### config.mk
export PLATFORM = ihp-sg13g2
export DESIGN_NAME = axi_wr_stream_bridge
export DESIGN_NICKNAME = d
export VERILOG_FILES = /design/src/rtl/axi_wr_stream_bridge_pkg.sv /design/src/rtl/axi_wr_stream_bridge_fifo.sv /design/src/rtl/axi_wr_stream_bridge.sv
export SDC_FILE = /design/constraint.sdc
export NUM_CORES = 1
export LEC_CHECK = 0
export BUFFER_PORTS_ARGS = -buffer_cell sg13g2_buf_2
export CORE_MARGIN = 17
export CORE_UTILIZATION = 45
export CTS_CLUSTER_DIAMETER = 200
export DETAILED_ROUTE_END_ITERATION = 8
export PLACE_DENSITY = 0.66
export SYNTH_ARGS = -nofsm -noshare
export SYNTH_HDL_FRONTEND = slang
export SYNTH_SLANG_ARGS = --single-unit
### constraint.sdc
create_clock -name clk -period 1.75 [get_ports clk]
set_input_delay 0.0875 -clock clk [delete_from_list [all_inputs] [get_ports clk]]
set_output_delay 0.0875 -clock clk [all_outputs]
set_load 0.02 [all_outputs]
### src/rtl/axi_wr_stream_bridge_pkg.sv
// ----------------------------------------------------------------------------
// axi_wr_stream_bridge_pkg
// Shared types and constants for the AXI write-to-stream bridge.
//   - AXI field typedefs (address, data, strobe, id, burst length)
//   - bridgeState_e : controller states
//   - strBeatSt     : one buffered stream beat
//   - AXI response and burst encodings
//   - beat_addr()   : per-beat destination address
// Optional feature macro: AXI_WR_STREAM_BRIDGE_TUSER_BEAT_EN
//   When defined, strBeatSt carries the 8-bit beat index. The bridge then
//   drives it on tuser.
// ----------------------------------------------------------------------------
package axi_wr_stream_bridge_pkg;

  localparam int ADDR_W = 32;
  localparam int DATA_W = 32;
  localparam int STRB_W = DATA_W / 8;
  localparam int ID_W   = 4;
  localparam int LEN_W  = 8;

  typedef logic [ADDR_W-1:0] axiAddrSt;
  typedef logic [DATA_W-1:0] axiDataSt;
  typedef logic [STRB_W-1:0] axiStrobeSt;
  typedef logic [ID_W-1:0]   axiIdSt;
  typedef logic [LEN_W-1:0]  axiLenSt;

  typedef enum logic [1:0] {
    IDLE = 2'd0,
    DATA = 2'd1,
    RESP = 2'd2
  } bridgeState_e;

  typedef struct packed {
    axiDataSt   tdata;
    axiStrobeSt tstrb;
    axiStrobeSt tkeep;
    logic       tlast;
    axiAddrSt   tid;
    axiAddrSt   tdest;
`ifdef AXI_WR_STREAM_BRIDGE_TUSER_BEAT_EN
    axiLenSt    beat;
`endif
  } strBeatSt;

  localparam logic [1:0] AXI_RESP_OKAY   = 2'b00;
  localparam logic [1:0] AXI_RESP_SLVERR = 2'b10;
  localparam logic [1:0] AXI_BURST_FIXED = 2'b00;
  localparam logic [1:0] AXI_BURST_INCR  = 2'b01;

  // FIXED repeats the base address. Every other burst code advances by one
  // 32-bit word per beat. The reserved codes are flagged as errors elsewhere.
  // Addition wraps modulo 2^32.
  function automatic axiAddrSt beat_addr(input axiAddrSt base,
                                         input logic [1:0] burst,
                                         input axiLenSt cnt);
    if (burst == AXI_BURST_FIXED) return base;
    return base + {{(ADDR_W-LEN_W-2){1'b0}}, cnt, 2'b00};
  endfunction

endpackage

### src/rtl/axi_wr_stream_bridge_fifo.sv
// ----------------------------------------------------------------------------
// axi_wr_stream_fifo
// Generic synchronous FIFO of strBeatSt entries with a registered output
// path and no write-through bypass.
// Ports:
//   clk, rst        clock, asynchronous active-high reset
//   i_push, i_data  write request and entry
//   i_pop           read request; the head entry is consumed
//   o_data          head entry, valid while !o_empty
//   o_full, o_empty status derived from the registered occupancy count
// Parameter FIFO_DEPTH: power of two, >= 2.
// ----------------------------------------------------------------------------
module axi_wr_stream_fifo
  import axi_wr_stream_bridge_pkg::*;
#(
  parameter int FIFO_DEPTH = 4
) (
  input  logic     clk,
  input  logic     rst,
  input  logic     i_push,
  input  strBeatSt i_data,
  input  logic     i_pop,
  output strBeatSt o_data,
  output logic     o_full,
  output logic     o_empty
);

  localparam int PTR_W = $clog2(FIFO_DEPTH);
  localparam int CNT_W = PTR_W + 1;

  strBeatSt         r_mem [FIFO_DEPTH];
  logic [PTR_W-1:0] r_wr_ptr;
  logic [PTR_W-1:0] r_rd_ptr;
  logic [CNT_W-1:0] r_count;
  logic             w_push;
  logic             w_pop;

  assign o_full  = (r_count == CNT_W'(FIFO_DEPTH));
  assign o_empty = (r_count == '0);

  // A push is allowed when the FIFO is full if a pop happens in the same cycle.
  // The head is read before the clock edge overwrites that slot.
  assign w_pop  = i_pop & ~o_empty;
  assign w_push = i_push & (~o_full | w_pop);

  // Pointers wrap naturally because the depth is a power of two.
  always_ff @(posedge clk or posedge rst) begin
    if (rst) begin
      r_wr_ptr <= '0;
      r_rd_ptr <= '0;
      r_count  <= '0;
    end else begin
      if (w_push) r_wr_ptr <= r_wr_ptr + PTR_W'(1);
      if (w_pop)  r_rd_ptr <= r_rd_ptr + PTR_W'(1);
      case ({w_push, w_pop})
        2'b10:   r_count <= r_count + CNT_W'(1);
        2'b01:   r_count <= r_count - CNT_W'(1);
        default: r_count <= r_count;
      endcase
    end
  end

  // Storage holds data only. The pointers and count alone decide validity.
  always_ff @(posedge clk) begin
    if (w_push) r_mem[r_wr_ptr] <= i_data;
  end

  assign o_data = r_mem[r_rd_ptr];

endmodule

### src/rtl/axi_wr_stream_bridge.sv
// ----------------------------------------------------------------------------
// axi_wr_stream_bridge
// AXI write slave that re-emits every accepted W beat as an AXI4-Stream beat.
// The bridge holds one burst in flight. Beats are buffered in
// axi_wr_stream_fifo. The B response is returned once the burst's last beat
// is buffered, so it does not wait for the stream to drain.
// Ports:
//   clk, rst                                clock, asynchronous active-high reset
//   i_aw* / o_awready                       AW channel (id, addr, len, burst)
//   i_w*  / o_wready                        W channel (id, data, strobe, last)
//   o_bvalid, i_bready, o_bid, o_bresp      B channel
//   o_tvalid, i_tready, o_t*                stream master toward the consumer
// Parameter FIFO_DEPTH: stream buffer entries (power of two, >= 2).
// Optional feature macro: AXI_WR_STREAM_BRIDGE_TUSER_BEAT_EN
//   defined   -> tuser = beat index within the burst
//   undefined -> tuser = 0 and the index is not stored
// ----------------------------------------------------------------------------
module axi_wr_stream_bridge
  import axi_wr_stream_bridge_pkg::*;
#(
  parameter int FIFO_DEPTH = 4
) (
  input  logic       clk,
  input  logic       rst,
  // AW channel
  input  logic       i_awvalid,
  output logic       o_awready,
  input  axiIdSt     i_awid,
  input  axiAddrSt   i_awaddr,
  input  axiLenSt    i_awlen,
  input  logic [1:0] i_awburst,
  // W channel
  input  logic       i_wvalid,
  output logic       o_wready,
  input  axiIdSt     i_wid,
  input  axiDataSt   i_wdata,
  input  axiStrobeSt i_wstrb,
  input  logic       i_wlast,
  // B channel
  output logic       o_bvalid,
  input  logic       i_bready,
  output axiIdSt     o_bid,
  output logic [1:0] o_bresp,
  // Stream master
  output logic       o_tvalid,
  input  logic       i_tready,
  output axiDataSt   o_tdata,
  output axiStrobeSt o_tstrb,
  output axiStrobeSt o_tkeep,
  output logic       o_tlast,
  output axiAddrSt   o_tid,
  output axiAddrSt   o_tdest,
  output axiAddrSt   o_tuser
);

  bridgeState_e r_state;
  bridgeState_e w_state_nxt;

  axiIdSt     r_awid;
  axiAddrSt   r_awaddr;
  axiLenSt    r_awlen;
  logic [1:0] r_awburst;
  axiLenSt    r_cnt;
  logic       r_err;

  logic       w_awready;
  logic       w_wready;
  logic       w_bvalid;
  logic       w_aw_hs;
  logic       w_w_hs;
  logic       w_last_beat;
  logic       w_beat_err;
  logic       w_full;
  logic       w_empty;
  logic       w_pop;
  strBeatSt   w_push_beat;
  strBeatSt   w_head;

  // Controller state register
  always_ff @(posedge clk or posedge rst) begin
    if (rst) r_state <= IDLE;
    else     r_state <= w_state_nxt;
  end

  assign w_last_beat = (r_cnt == r_awlen);

  always_comb begin
    w_state_nxt = r_state;
    w_awready   = 1'b0;
    w_wready    = 1'b0;
    w_bvalid    = 1'b0;
    case (r_state)
      IDLE: begin
        w_awready = 1'b1;
        if (i_awvalid) w_state_nxt = DATA;
      end
      DATA: begin
        w_wready = ~w_full;
        // The burst length comes only from awlen. wlast is only checked for errors.
        if (i_wvalid && !w_full && w_last_beat) w_state_nxt = RESP;
      end
      RESP: begin
        w_bvalid = 1'b1;
        if (i_bready) w_state_nxt = IDLE;
      end
      default: w_state_nxt = IDLE;
    endcase
  end

  assign w_aw_hs = w_awready & i_awvalid;
  assign w_w_hs  = w_wready & i_wvalid;

  // The reserved burst codes 10/11 set the error flag.
  // Their addresses still advance as INCR.
  assign w_beat_err = (i_wid != r_awid) | (i_wlast != w_last_beat) | r_awburst[1];

  // Burst progress: beat counter and sticky error flag
  always_ff @(posedge clk or posedge rst) begin
    if (rst) begin
      r_cnt <= '0;
      r_err <= 1'b0;
    end else if (w_aw_hs) begin
      r_cnt <= '0;
      r_err <= 1'b0;
    end else if (w_w_hs) begin
      r_cnt <= r_cnt + LEN_W'(1);
      r_err <= r_err | w_beat_err;
    end
  end

  // Captured AW fields are used only while a burst is active.
  // They are not reset.
  always_ff @(posedge clk) begin
    if (w_aw_hs) begin
      r_awid    <= i_awid;
      r_awaddr  <= i_awaddr;
      r_awlen   <= i_awlen;
      r_awburst <= i_awburst;
    end
  end

  always_comb begin
    w_push_beat       = '0;
    w_push_beat.tdata = i_wdata;
    w_push_beat.tstrb = i_wstrb;
    w_push_beat.tkeep = i_wstrb;
    w_push_beat.tlast = w_last_beat;
    w_push_beat.tid   = {{(ADDR_W-ID_W){1'b0}}, r_awid};
    w_push_beat.tdest = beat_addr(r_awaddr, r_awburst, r_cnt);
`ifdef AXI_WR_STREAM_BRIDGE_TUSER_BEAT_EN
    w_push_beat.beat  = r_cnt;
`endif
  end

  // Stream buffer
  axi_wr_stream_fifo #(
    .FIFO_DEPTH (FIFO_DEPTH)
  ) u_fifo (
    .clk     (clk),
    .rst     (rst),
    .i_push  (w_w_hs),
    .i_data  (w_push_beat),
    .i_pop   (w_pop),
    .o_data  (w_head),
    .o_full  (w_full),
    .o_empty (w_empty)
  );

  assign w_pop = ~w_empty & i_tready;

  // The state register resets to IDLE. rst is gated here so that awready
  // stays low while reset is asserted.
  assign o_awready = w_awready & ~rst;
  assign o_wready  = w_wready;
  assign o_bvalid  = w_bvalid;
  assign o_bid     = w_bvalid ? r_awid : '0;
  assign o_bresp   = w_bvalid ? (r_err ? AXI_RESP_SLVERR : AXI_RESP_OKAY) : 2'b00;

  // FIFO storage is not reset, so the stream fields are forced to zero
  // whenever no beat is presented.
  assign o_tvalid = ~w_empty;
  assign o_tdata  = w_empty ? '0   : w_head.tdata;
  assign o_tstrb  = w_empty ? '0   : w_head.tstrb;
  assign o_tkeep  = w_empty ? '0   : w_head.tkeep;
  assign o_tlast  = w_empty ? 1'b0 : w_head.tlast;
  assign o_tid    = w_empty ? '0   : w_head.tid;
  assign o_tdest  = w_empty ? '0   : w_head.tdest;
`ifdef AXI_WR_STREAM_BRIDGE_TUSER_BEAT_EN
  assign o_tuser  = w_empty ? '0   : {{(ADDR_W-LEN_W){1'b0}}, w_head.beat};
`else
  assign o_tuser  = '0;
`endif

endmodule

==> results of run 1 <==
-- placed cells by master (no fill, tap or decap), types with 6 or more instances in the layout --
master                instances
sg13g2_tiehi                338
sg13g2_nand4_1               17
sg13g2_nand3b_1             107
sg13g2_nand3_1               83
sg13g2_o21ai_1               83
sg13g2_inv_1                 16
sg13g2_nor2b_1               78
sg13g2_nor4_1                 8
sg13g2_nor2_1                34
sg13g2_buf_16                48
sg13g2_and3_1                12
sg13g2_nand2_1              155
sg13g2_buf_8                 14
sg13g2_and2_1                20
sg13g2_dlygate4sd3_1         86
sg13g2_nand2b_1               6
sg13g2_xor2_1                17
sg13g2_buf_4                  9
sg13g2_buf_2                217
sg13g2_xnor2_1               22
sg13g2_tielo                 61
sg13g2_a21oi_1               32
sg13g2_mux4_1                73
sg13g2_dfrbpq_1             355
sg13g2_mux2_1               212
sg13g2_a21oi_2               12
sg13g2_buf_1                149
sg13g2_nor3_1                14
-- critical path, cell delays in order, from the launching register on --
cell and delay (ns):
sg13g2_dfrbpq_1 0.24, sg13g2_nor2_1 0.14, sg13g2_a21oi_2 0.14, sg13g2_buf_2 0.15, sg13g2_nand3_1 0.05, sg13g2_buf_2 0.13
sg13g2_buf_1 0.19, sg13g2_buf_1 0.23, sg13g2_mux2_1 0.21
-- final cells by class --
class | instances | area, um^2
multi-input combinational | 1023 | 13900
timing repair buffer | 466 | 4700
clock inverter | 1 | 10.9
fill | 3912 | 33400
tie | 399 | 2900
inverter | 17 | 94.3
sequential | 356 | 17400
clock buffer | 57 | 2390
-- where the power goes --
part	total (mW)	switching [mW]	internal (mW)
logic	13.1	6.19	6.88
clock network	6.68	2.33	4.35
registers	17.8	1.53	16.3
total	37.6	10.1	27.5
-- flip-flops by register name, summed over array words and instances (netlist names), 3 cells and up --
| name | cells |
|---|---|
| u_fifo.r_mem | 292 |
| r_awid | 4 |
| r_cnt | 8 |
| r_awaddr | 32 |
| r_awlen | 8 |
| u_fifo.r_count | 3 |
-- cell families (layout without fill, tap and decap cells) --
family,after synthesis,after routing,synth area share (%)
AOI/OAI and AO/OA,140,140,4.02
and+or+nand+nor,559,559,15.5
other,2,399,0.0424
muxes,285,285,19.4
buffers and inverters,276,541,8.48
DFF,356,356,51.0
xor gates and xnor gates,39,39,1.65
-- metal layers --
layer	wire length (um)	vias to the layer above	global-route usage, %
Metal4	1010	0	0.0264
Metal3	27900	183	13.6
Metal5	0	-	0
Metal1	-	6982	-
Metal2	34400	5807	20.9
-- stage by stage --
stage	util [%]	setup TNS, ns
floorplan	-	0
global placement	50.2	0
detailed placement	50.2	0
CTS	55.2	-0.00241
global route	55.3	-0.00189
finish	55.3	0
-- timing repair --
item	4_1_cts	5_1_grt
pin swaps	0	4
gates resized for setup	1	13
hold buffers	86	0
setup buffers	0	2
endpoints found under the hold margin	195	0
setup endpoints to repair	10	97
-- worst min path at each step --
| stage | endpoint | slack, ns | cells after the start | from |
|---|---|---|---|---|
| finish | r_err | 0.05 | 2 | rst |
| global route | r_state[1] | 0.01 | 2 | rst |
| CTS | r_state[1] | 0.008 | 2 | rst |
| detailed placement | r_awaddr[12] | 0.26 | 3 | i_awaddr[12] |
| global placement | r_awaddr[12] | 0.25 | 3 | i_awaddr[12] |
| floorplan | r_awaddr[12] | 0.18 | 2 | i_awaddr[12] |
==> results.txt, run 1 <==
The run finished with clean final reports. The number of slew-limit violations in the final report came out at 0. STA puts the critical path data arrival time at 1.82 ns. Global routing finished with a remaining overflow of 0.

Summing internal, switching and leakage power gives 37.6 mW. The later-pin clock latency in the skew report is 0.33 ns. The startpoint identified for the worst register-to-register timing path is u_fifo.r_count[0]. The total power density per cell area is 908 mW/mm^2.

The height of the die is 310 um. The portion of synthesized cell area occupied by the leading cell type is 51.0%. The fraction of final layout cells with drive strength greater than 1 came out at 13.7%. The area growth from synthesis to layout is 21.0%. The data required time of the critical path is 1.96 ns. The worst register-to-register path ends at u_fifo.r_mem[0][57]. The hold violation total from the final report came out at 0.

The number of antenna diodes came out at 0. The measured slew at the worst slew-check pin came out at 0.395 ns. The tree is rooted in a sg13g2_buf_8.

The count of cell types in the netlist is 42. The tightest min-delay check is of the in -> async type. The minimum clock period is 1.61 ns. The die area came out at 0.0960 mm^2. The final wirelength is 63300 um. The first global-routing pass estimated 97800 um of wire. The standard cell area after detailed placement came out at 0.0375 mm^2. The least setup slack across all paths after layout came out at 0.139 ns. The number of global-route vias before repair is 13900. The cell area after technology mapping is 0.0342 mm^2. The share of the yosys chip area belonging to registers is 51.0%.

The number of well taps came out at 0. The maximum ir drop on the vdd rail came out at 16.8 mV. Routability-driven placement finished with a final weighted congestion of 0.500.

The number of remaining DRC errors is 0. After detailed routing, the average wire length per cell comes to 27.3 um. The initial antenna violation count is 0. The finished cells cover 0.0414 mm^2. The maximum root-to-sink buffer count is 3. The violation count after the first detailed-routing iteration came out at 586. The non-filler instance count after layout is 2319.

The worst relative slew slack came out at 84.3%. The post-detailed-route via-to-cell ratio came out at 5.59. The clock transition at the registers of the reported paths came out at 0.03 ns.

The number of detailed-routing iterations run before antenna repair is 5. TritonCTS built the clock tree. The TritonCTS sink count is 356. The number of maximum-capacitance violations is 0. The post-placement worst setup slack is 0.0226 ns. The synthesized netlist cell count is 1657. For flop-to-flop paths, the worst setup slack is 0.14 ns. The commonest cells after synthesis are 356 x sg13g2_dfrbpq_1, 212 x sg13g2_mux2_1, 156 x sg13g2_nand2_1.

The total routing resource utilization after global routing came out at 8.45%. The largest driver fanout on the critical path came out at 8. The area inside the core boundary is 0.0749 mm^2. Following the worst setup path forward leads to its endpoint at u_fifo.r_mem[0][57]. In the post-synthesis netlist, the biggest area contributors are sg13g2_dfrbpq_1 51%, sg13g2_mux2_1 11%, sg13g2_mux4_1 8.1%, sg13g2_nand3b_1 4.0%, sg13g2_nand2_1 3.3%. The critical path in this run is classified as reg -> reg. The worst clock skew on the final layout came out at 0.0108 ns. In this run the worst setup path begins at u_fifo.r_count[0].

For this run, the number of Yosys warnings is 1. The final worst-path cycle share is 92.1%. The final antenna-violating net count came out at 0. The count of endpoints failing setup in the final report is 0.

The I/O pin total came out at 240. The number of clock buffers added by TritonCTS is 54. The average footprint of a synthesized cell came out at 20.7 um^2. The number of cells on the worst reg-to-reg path came out at 8. Detailed placement ended at an HPWL of 49200 um. The worst slack on hold paths came out at 0.0486 ns. The total vias in the final route is 13000. Among all cell types in the netlist, the one instantiated most often is sg13g2_dfrbpq_1. The maximum clock frequency is 621 MHz. The kind of end point of the critical path is a flip-flop.

Entering global routing, the biggest net connects 9 pins. The row count is 72. The reported leakage power came out at 2380 nW.

The element type at the critical path start is a flip-flop. The number of max-fanout violations in the final report is 0. The flop and latch count out of synthesis is 356. The instance count after placement with tap cells included is 2173. The prevailing post-synth register cell is sg13g2_dfrbpq_1. The post-layout net count came out at 2410. The width of the chip came out at 310 um. The largest total area in the synthesized netlist belongs to sg13g2_dfrbpq_1. The effective utilization at floorplan is 45.7%.

The number of I/O port buffers is 178. The number of H-tree levels came out at 3.
No activity file was read; power rests on OpenSTA's default activity.
==> inputs of run 2 (changes only) <==
--- a/config.mk
+++ b/config.mk
@@ -5,6 +5,7 @@
 export SDC_FILE = /design/constraint.sdc
 export NUM_CORES = 1
 export LEC_CHECK = 0
+export ABC_AREA = 1
 export BUFFER_PORTS_ARGS = -buffer_cell sg13g2_buf_2
 export CORE_MARGIN = 17
 export CORE_UTILIZATION = 45
==> constraint.sdc (replaced) <==
create_clock -name clk -period 1.85 [get_ports clk]
set_input_delay 0.0925 -clock clk [delete_from_list [all_inputs] [get_ports clk]]
set_output_delay 0.0925 -clock clk [all_outputs]
set_load 0.02 [all_outputs]
==> run 2 against run 1 <==
Flip-flop and latch count is the same. The run now ends with negative setup slack unresolved. Clock power fell by 4.5%. First-iteration DRC count up 24%. Routed wire length up 3.4%. Clock skew down 0.0035 ns. Maximum frequency is 16% lower. Register-to-register slack got worse by 0.21 ns. Core utilization grew 3.6 points. Highest routed layer is now Metal5. Via count increased by 15%. Synthesized cell count is 23% higher. Sequential share of layout area up 0.80 points.
==> results.txt, run 2 <==
The detailed-route wire length per cell is 23.3 um (-15%). The flop and latch count out of synthesis came out at 356 (unchanged). The total global routing overflow is 0 (unchanged). The hold violation total from the final report was 0 (unchanged). The mux contribution to synthesized area came out at 1.78% (-18 points). By count the netlist is led by 356 x sg13g2_dfrbpq_1, 295 x sg13g2_a21oi_1, 263 x sg13g2_o21ai_1. The area inside the core boundary came to 0.0690 mm^2 (-7.8%). The switching power came out at 10.6 mW (+5.1%). The critical path's slowest cell is sg13g2_dfrbpq_2.

The number of I/O port buffers came out at 178 (unchanged). The non-filler instance count after layout was 2812 (+21%). STA classifies the critical path startpoint as a flip-flop. The count of cell types in the netlist is 31 (-26%).

Walking the worst path, the cells encountered are nand2_2, o21ai_1, nand2_2, nand2_2, nand3_1, nand2_2, nand3_1, buf_1, buf_2, a21oi_2, nand2_2, nor2_2, nand2_2, xnor2_1, a21oi_1. The maximum ir drop on the vdd rail came out at 16.4 mV (-2.7%). The placed wire-length estimate came out at 49900 um (+1.5%). The wire length of the first global-routing pass is 99900 um (+2.2%).

The Metal2 capacity usage during global routing came out at 23.0% (+2.1 points). The biggest area contributor in the post-synthesis netlist is sg13g2_dfrbpq_1. The final antenna-violating net count came to 0 (unchanged). The maximum root-to-sink buffer count is 3 (unchanged). The main combinational cell family by area after synthesis is simple AND/OR/NAND/NOR gates. The number of max-fanout violations in the final report is 0 (unchanged). The post-detailed-route via-to-cell ratio is 5.28 (-5.5%). The number of remaining DRC errors is 0 (unchanged). The total vias in the final route is 14900 (+15%). The number of maximum-capacitance violations is 0 (unchanged). The weighted congestion reported at the end of routability-driven placement is 0.512 (+2.4%).

The proportion of power drawn by combinational gates is 33.9% (-0.9 points). The data required time of the critical path came out at 2.05 ns (+0.09 ns). The cell area after technology mapping came to 0.0316 mm^2 (-7.6%). The internal power was 24.2 mW (-12%). The share of the yosys chip area belonging to registers came out at 55.2% (+4.2 points). The buffer type at the clock tree root is sg13g2_buf_8.

In the layout the commonest cells are 353 x sg13g2_dfrbpq_1, 338 x sg13g2_tiehi, 277 x sg13g2_a21oi_1. The Metal3 track demand over resource is 14.7% (+1.1 points). The arrival time at the worst endpoint came out at 2.12 ns (+0.30 ns). The clock transition at the registers of the reported paths is 0.03 ns (about the same). The largest net degree at the start of global routing came to 9 (unchanged).

The worst setup path is of the reg -> reg kind. The width of the chip came to 299 um (-3.5%). Setup repair after global routing could not meet its margin everywhere. The cell seen most often among critical-path stages is sg13g2_nand2_2.

The initial antenna violation count came to 0 (unchanged). The final reports fail on negative setup slack. The area of the multi-input gates was 0.0118 mm^2 (-15%). The post-layout net count came out at 2903 (+20%). The proportion of total power due to net switching came out at 30.4% (+3.6 points).

Among cell families on the critical path, the largest total delay comes from simple AND/OR/NAND/NOR gates. The register with the most flip-flops in the final layout is u_fifo.r_mem. The instance count after placement with tap cells included is 2639 (+21%). The fraction of final layout cells with drive strength greater than 1 is 12.8% (-0.83 points). The count of endpoints failing setup in the final report came out at 26 (+26). After global routing, the most crowded layer is Metal2. The share of power burned in the clock network came out at 18.4% (+0.6 points).

The number of detailed-routing iterations run before antenna repair came out at 5 (unchanged). The I/O pin total came to 240 (unchanged). The number of CTS-inserted buffers is 54 (unchanged).

The post-placement worst setup slack came out at -0.0759 ns (-0.0984 ns). The least setup slack across all paths after layout came to -0.0758 ns (-0.215 ns). The library cell used most frequently in the layout, excluding fill and tap cells, is sg13g2_dfrbpq_1. The total routing resource utilization after global routing came to 9.30% (+0.84 points). The violation count after the first detailed-routing iteration was 728 (+24%). The sequential cell area is 0.0174 mm^2 (about the same). The total power after layout is 34.8 mW (-7.5%). The number of antenna diodes is 0 (unchanged).

The run finished, with violations left. The average footprint of a synthesized cell came out at 15.5 um^2 (-25%). The number of filler instances in the final layout came to 3721 (-4.9%). The sum of buffers and inverters on the critical path is 2 (-2). The number of slew-limit violations in the final report is 0 (unchanged). The synthesized netlist cell count is 2034 (+23%). The final wirelength came to 65500 um (+3.4%). The minimum clock period is 1.93 ns (+0.315 ns). The final worst-path cycle share came out at 104% (+12 points). The core utilization of the finished layout came out at 58.9% (+3.6 points). The compound-cell area share of the yosys netlist is 16.3% (+12 points). The cell with the most instances after synthesis is sg13g2_dfrbpq_1. The simple-gate share of the synthesized area came out at 16.9% (+1.5 points).

The largest driver fanout on the critical path is 5 (-3). The worst relative slew slack came out at 89.3% (+5.0 points). The die area is 0.0894 mm^2 (-6.8%). The register share of total power came out at 47.8% (+0.3 points). The row count came out at 69 (-4.2%).

The number of well taps came to 0 (unchanged). The effective utilization at floorplan is 45.8% (+0.099 points). The measured slew at the worst slew-check pin was 0.269 ns (-0.126 ns). The flip-flop count of the largest register, all copies and words added came to 292 (unchanged). The worst stage delay on the critical path is 0.19 ns (-0.05 ns). The reported leakage power is 2010 nW (-15%). In the final layout, the registers with the most flip-flops are u_fifo.r_mem: 292 flops, r_awaddr: 32 flops. Compared with the post-synthesis result, the final layout area differs by 28.6%. The total power density per cell area was 856 mW/mm^2 (-5.7%). The number of H-tree levels came out at 3 (unchanged).

The maximum clock frequency came out at 519 MHz (-16%). The class of the tightest hold or removal check is in -> async. The later-pin clock latency in the skew report came out at 0.33 ns (about the same). The portion of synthesized cell area occupied by the leading cell type is 55.2% (+4.2 points). The kind of end point of the critical path is a flip-flop.

The Metal4 track demand over resource in global routing is 0.267% (+0.24 points). TritonCTS built the clock tree. For this run, the leading register cell type out of synthesis is sg13g2_dfrbpq_1. The TritonCTS sink count was 356 (unchanged). The height of the die is 299 um (-3.5%).

The worst clock skew on the final layout is 0.00738 ns (-0.00346 ns). The number of global-route vias before repair came to 15000 (+8.0%). The count of synthesis-stage warnings from yosys came out at 1 (unchanged). After synthesis, the cell types taking the most area are sg13g2_dfrbpq_1 55%, sg13g2_a21oi_1 8.5%, sg13g2_o21ai_1 7.5%, sg13g2_nand2_1 5.1%, sg13g2_buf_1 4.3%. The share of the synthesized netlist area taken by xor and xnor gates came to 1.75% (+0.091 points).
==> run 2: cell types whose count changed after synthesis, moves of 132 or more <==
cell / before / now
sg13g2_mux2_1: 212 / 31
sg13g2_a21oi_1: 33 / 295
sg13g2_inv_1: 16 / 180
sg13g2_nand2b_1: 6 / 139
sg13g2_nor2_1: 34 / 166
sg13g2_o21ai_1: 83 / 263
==> run 2: area by class of cell <==
| class | count | share of cell area, % |
|---|---|---|
| clock buffers | 57 | 5.88 |
| clock inverters | 1 | 0.0268 |
| inverters | 183 | 2.51 |
| multi-input cells | 1296 | 29.1 |
| flip-flops and latches | 356 | 42.9 |
| tie cells | 399 | 7.12 |
| repair buffers | 520 | 12.5 |
==> run 2: power groups by stage <==
stage	sequential [mW]	combinational [mW]	clock, mW
after floorplan	16.3	7.55	0
after global placement	16.6	11.2	0
after detailed placement	16.7	11.4	0
after CTS	16.6	11.6	6.44
after global routing	16.9	13.2	6.73
final	16.6	11.8	6.38
==> run 2: layer usage <==
metal	routed length (um)	share of wire, %	vias up
Metal2	36400	56	6631
Metal4	1390	2.1	6
Metal1	-	-	8026
Metal3	27700	42	194
Metal5	34	0.052	-
==> run 2: final timing paths <==
kind	from	end	slack [ns]	cells past startpoint
min reg2reg	u_fifo.r_mem[1][74]	u_fifo.r_mem[1][74]	0.28	2
max	r_cnt[0]	u_fifo.r_mem[1][19]	-0.08	15
max in group asynchronous	rst	r_cnt[2]	1.48	3
min	rst	r_state[0]	0.06	2
max reg2reg	r_cnt[0]	u_fifo.r_mem[1][19]	-0.08	15
min in group clk	i_wlast	r_err	0.06	4
==> run 2: repair_timing <==
action,in CTS,in global routing
setup endpoints to repair,50,156
endpoints found under the hold margin,185,0
setup buffers,3,28
pin swaps,3,27
gates resized for setup,6,63
hold buffers,84,0
==> run 2: through the flow <==
step	hold slack [ns]	cell area (um^2)	setup TNS, ns
4_1_cts	0.0144	40200	-0.151
5_1_grt	0.0116	40700	-9.73
3_5_place_dp	0.263	36400	-0.782
2_1_floorplan	0.192	34500	0
6_report	0.0573	40700	-1.01
3_3_place_gp	0.259	36400	-0.0841
==> run 2: kinds of logic after synthesis <==
family,Yosys count
buffers and inverters,380
multiplexers,31
AND/OR/NAND/NOR,662
AO/OA/AOI/OAI,565
other,2
flip-flops,356
XOR/XNOR,38
==> inputs of run 3 (changes only) <==
--- a/config.mk
+++ b/config.mk
@@ -11,7 +11,7 @@
 export CORE_UTILIZATION = 45
 export CTS_CLUSTER_DIAMETER = 200
 export DETAILED_ROUTE_END_ITERATION = 8
-export PLACE_DENSITY = 0.66
+export PLACE_DENSITY = 0.74
 export SYNTH_ARGS = -nofsm -noshare
 export SYNTH_HDL_FRONTEND = slang
 export SYNTH_SLANG_ARGS = --single-unit
==> constraint.sdc (replaced) <==
create_clock -name clk -period 2.5 [get_ports clk]
set_input_delay 0.125 -clock clk [delete_from_list [all_inputs] [get_ports clk]]
set_output_delay 0.125 -clock clk [all_outputs]
set_load 0.02 [all_outputs]
==> run 3 against run 2 <==
The run now ends clean. Routed wire length shrank 1.7%. Global-route usage about the same. Clock power fell by 26%. Final area shrank 2.1%. Power is 27% lower. Register-to-register slack better by 0.52 ns.
==> results.txt, run 3 (synthesis results as in run 2) <==
The largest driver fanout on the critical path is 5 (unchanged). The TritonCTS sink count came out at 356 (unchanged). The width of the chip is 299 um (unchanged). The worst relative slew slack was 82.1% (-7.2 points). The run finished with clean final reports. The CTS tree is built.

The post-layout net count is 2843 (-2.1%). The number of antenna diodes is 0 (unchanged). The largest net degree at the start of global routing came to 9 (unchanged).

The number of maximum-capacitance violations is 0 (unchanged). The maximum ir drop on the vdd rail came out at 10.1 mV (-39%). The number of filler instances in the final layout came to 3711 (-0.27%).

The cell depth of the worst min-delay path came out at 3. The final antenna-violating net count is 0 (unchanged). The fraction of final layout cells with drive strength greater than 1 came out at 9.41% (-3.4 points). In the layout the commonest cells are 356 x sg13g2_dfrbpq_1, 338 x sg13g2_tiehi, 295 x sg13g2_a21oi_1. The reported leakage power is 2060 nW (+2.4%).

The worst slack on hold paths came out at 0.0320 ns (-0.0253 ns). The aggregate negative setup slack came to 0 ns (+1.01 ns). The total power after layout came to 25.3 mW (-27%).

The worst setup slack for register-to-register paths is 0.44 ns (+0.52 ns). The number of remaining DRC errors is 0 (unchanged). The number of global-route vias before repair was 15200 (+0.80%). The number of CTS-inserted buffers came out at 54 (unchanged). The area inside the core boundary is 0.0690 mm^2 (unchanged). The I/O pin total came out at 240 (unchanged).

The flip-flop count of the largest register, all copies and words added came out at 292 (unchanged). The endpoint of the worst-slack reg-to-reg timing path is u_fifo.r_mem[3][27]. The data required time of the critical path is 2.69 ns (+0.64 ns).

The violation count after the first detailed-routing iteration came out at 832 (+14%). The area growth from synthesis to layout came out at 25.9%. Setup repair after global routing left no endpoint under its margin.

u_fifo.r_mem holds more flip-flops than any other register. The measured slew at the worst slew-check pin came out at 0.449 ns (+0.179 ns). Routed signal wires occupy layers up through Metal4. The tightest min-delay check is of the in -> reg type. The initial antenna violation count came out at 0 (unchanged). The weighted congestion reported at the end of routability-driven placement came out at 0.499 (-2.4%). The core utilization of the finished layout came out at 57.7% (-1.2 points). The number of well taps is 0 (unchanged). The height of the die came to 299 um (unchanged). The wire length of the first global-routing pass came to 101000 um (+1.2%). The least setup slack across all paths after layout came out at 0.440 ns (+0.515 ns). The hold violation total from the final report is 0 (unchanged).

The total power density per cell area came to 637 mW/mm^2 (-26%). The final wirelength came out at 64300 um (-1.7%). The later-pin clock latency in the skew report is 0.33 ns (about the same). The length of routed Metal3 wiring is 26000 um (-6.0%).

The number of detailed-routing iterations run before antenna repair is 4 (-1). The post-placement worst setup slack is 0.441 ns (+0.517 ns). The arrival time at the worst endpoint came out at 2.25 ns (+0.13 ns).

The number of max-fanout violations in the final report came to 0 (unchanged). The maximum root-to-sink buffer count came to 3 (unchanged). The critical path ends at u_fifo.r_mem[3][27]. The worst clock skew on the final layout is 0.00881 ns (+0.00142 ns). The largest registers in the layout are u_fifo.r_mem: 292 flops, r_awaddr: 32 flops. The wire length on Metal2 is 36500 um (+0.36%). The clock transition at the registers of the reported paths came out at 0.03 ns (about the same). The number of slew-limit violations in the final report came out at 0 (unchanged). STA classifies the critical path endpoint as a flip-flop. The total routing resource utilization after global routing came out at 9.28% (-0.011 points). The maximum clock frequency is 485 MHz (-6.5%). The total global routing overflow was 0 (unchanged). The routed length on Metal4 is 1830 um (+32%). The placed wire-length estimate is 49800 um (-0.12%). STA classifies the critical path startpoint as a flip-flop.

The final worst-path cycle share came out at 82.4% (-22 points). The total vias in the final route came out at 14800 (-0.60%). The row count came out at 69 (unchanged). The number of I/O port buffers is 178 (unchanged). The tree is rooted in a sg13g2_buf_8. The die area is 0.0894 mm^2 (unchanged). The launch instance of the worst register-to-register path is r_awaddr[2]. The minimum clock period was 2.06 ns (+0.135 ns). The post-detailed-route via-to-cell ratio came out at 5.37 (+1.6%).

The number of H-tree levels came out at 3 (unchanged). In this run the worst setup path begins at r_awaddr[2]. The library cell used most frequently in the layout, excluding fill and tap cells, is sg13g2_dfrbpq_1.

The count of endpoints failing setup in the final report came out at 0 (-100%). The post-cts repair resize count is 0 (-6). The detailed-route wire length per cell came to 23.4 um (+0.43%). The startpoint-to-endpoint class of the critical path is reg -> reg.

The number of cells on the worst reg-to-reg path is 12 (-3). The effective utilization at floorplan came out at 45.8% (unchanged).
[run 3: cell count changes in the layout (fill, tap and decap cells not counted), moves of 3 or more]
cell	change
sg13g2_dfrbpq_1	+3
sg13g2_a21oi_2	-18
sg13g2_buf_4	-4
sg13g2_buf_1	-5
sg13g2_nand2_1	+19
sg13g2_nor2_1	+3
sg13g2_a21oi_1	+18
sg13g2_buf_2	-44
sg13g2_nand2_2	-19
sg13g2_buf_8	-5
sg13g2_dfrbpq_2	-3
sg13g2_nor2_2	-3
[run 3: timing repair]
item	in CTS	in global routing
setup buffers	0	0
hold buffers	82	0
endpoints found under the hold margin	98	0
endpoints found under the setup margin	0	0
[run 3: metrics by stage]
stage	std cells	cell area [um^2]
after CTS	2752	39800
after global routing	2752	39800
after global placement	2612	36100
after detailed placement	2612	36100
after floorplan	2431	34500
final	2752	39800
[run 3: final cells by class]
cell class | count | area [um^2] | share of cell area [%]
Clock inverter | 1 | 10.9 | 0.0274
Inverter | 183 | 1010 | 2.54
Sequential cell | 356 | 17400 | 43.8
Clock buffer | 57 | 2390 | 6.00
Timing Repair Buffer | 460 | 4430 | 11.1
Tie cell | 399 | 2900 | 7.28
Multi-Input combinational cell | 1296 | 11600 | 29.2
[run 3: where the power goes]
group          internal (mW)  total (mW)  switching, mW
Combinational           3.18        8.32           5.13
Sequential              11.4        12.3          0.879
Clock                   3.04        4.70           1.66
Total                   17.7        25.3           7.67
[run 3: metal layers]
metal	vias up	GRT usage, %
Metal5	-	0
Metal4	0	0.243
Metal3	270	13.9
Metal2	6593	24.0
Metal1	7905	-
[run 3: how the worst min path moves through the flow]
stage	startpoint	endpoint	slack (ns)
floorplan	i_awaddr[0]	r_awaddr[0]	0.22
global placement	r_awaddr[0]	u_fifo.r_mem[2][0]	0.27
detailed placement	u_fifo.r_mem[1][35]	u_fifo.r_mem[1][35]	0.28
CTS	i_awaddr[31]	r_awaddr[31]	0.007
global route	i_awaddr[31]	r_awaddr[31]	0.02
finish	i_awaddr[31]	r_awaddr[31]	0.03
[run 3: worst max-delay path: stages, from the launching register on]
cell	delay, ns
sg13g2_dfrbpq_1	0.22
sg13g2_nand2_2	0.08
sg13g2_o21ai_1	0.18
sg13g2_nand2_2	0.09
sg13g2_nand2_2	0.05
sg13g2_nand3_1	0.10
sg13g2_nand2_2	0.05
sg13g2_nand3_1	0.15
sg13g2_nand2_2	0.12
sg13g2_nand4_1	0.30
sg13g2_nor3_2	0.24
sg13g2_xnor2_1	0.23
sg13g2_a21oi_1	0.11
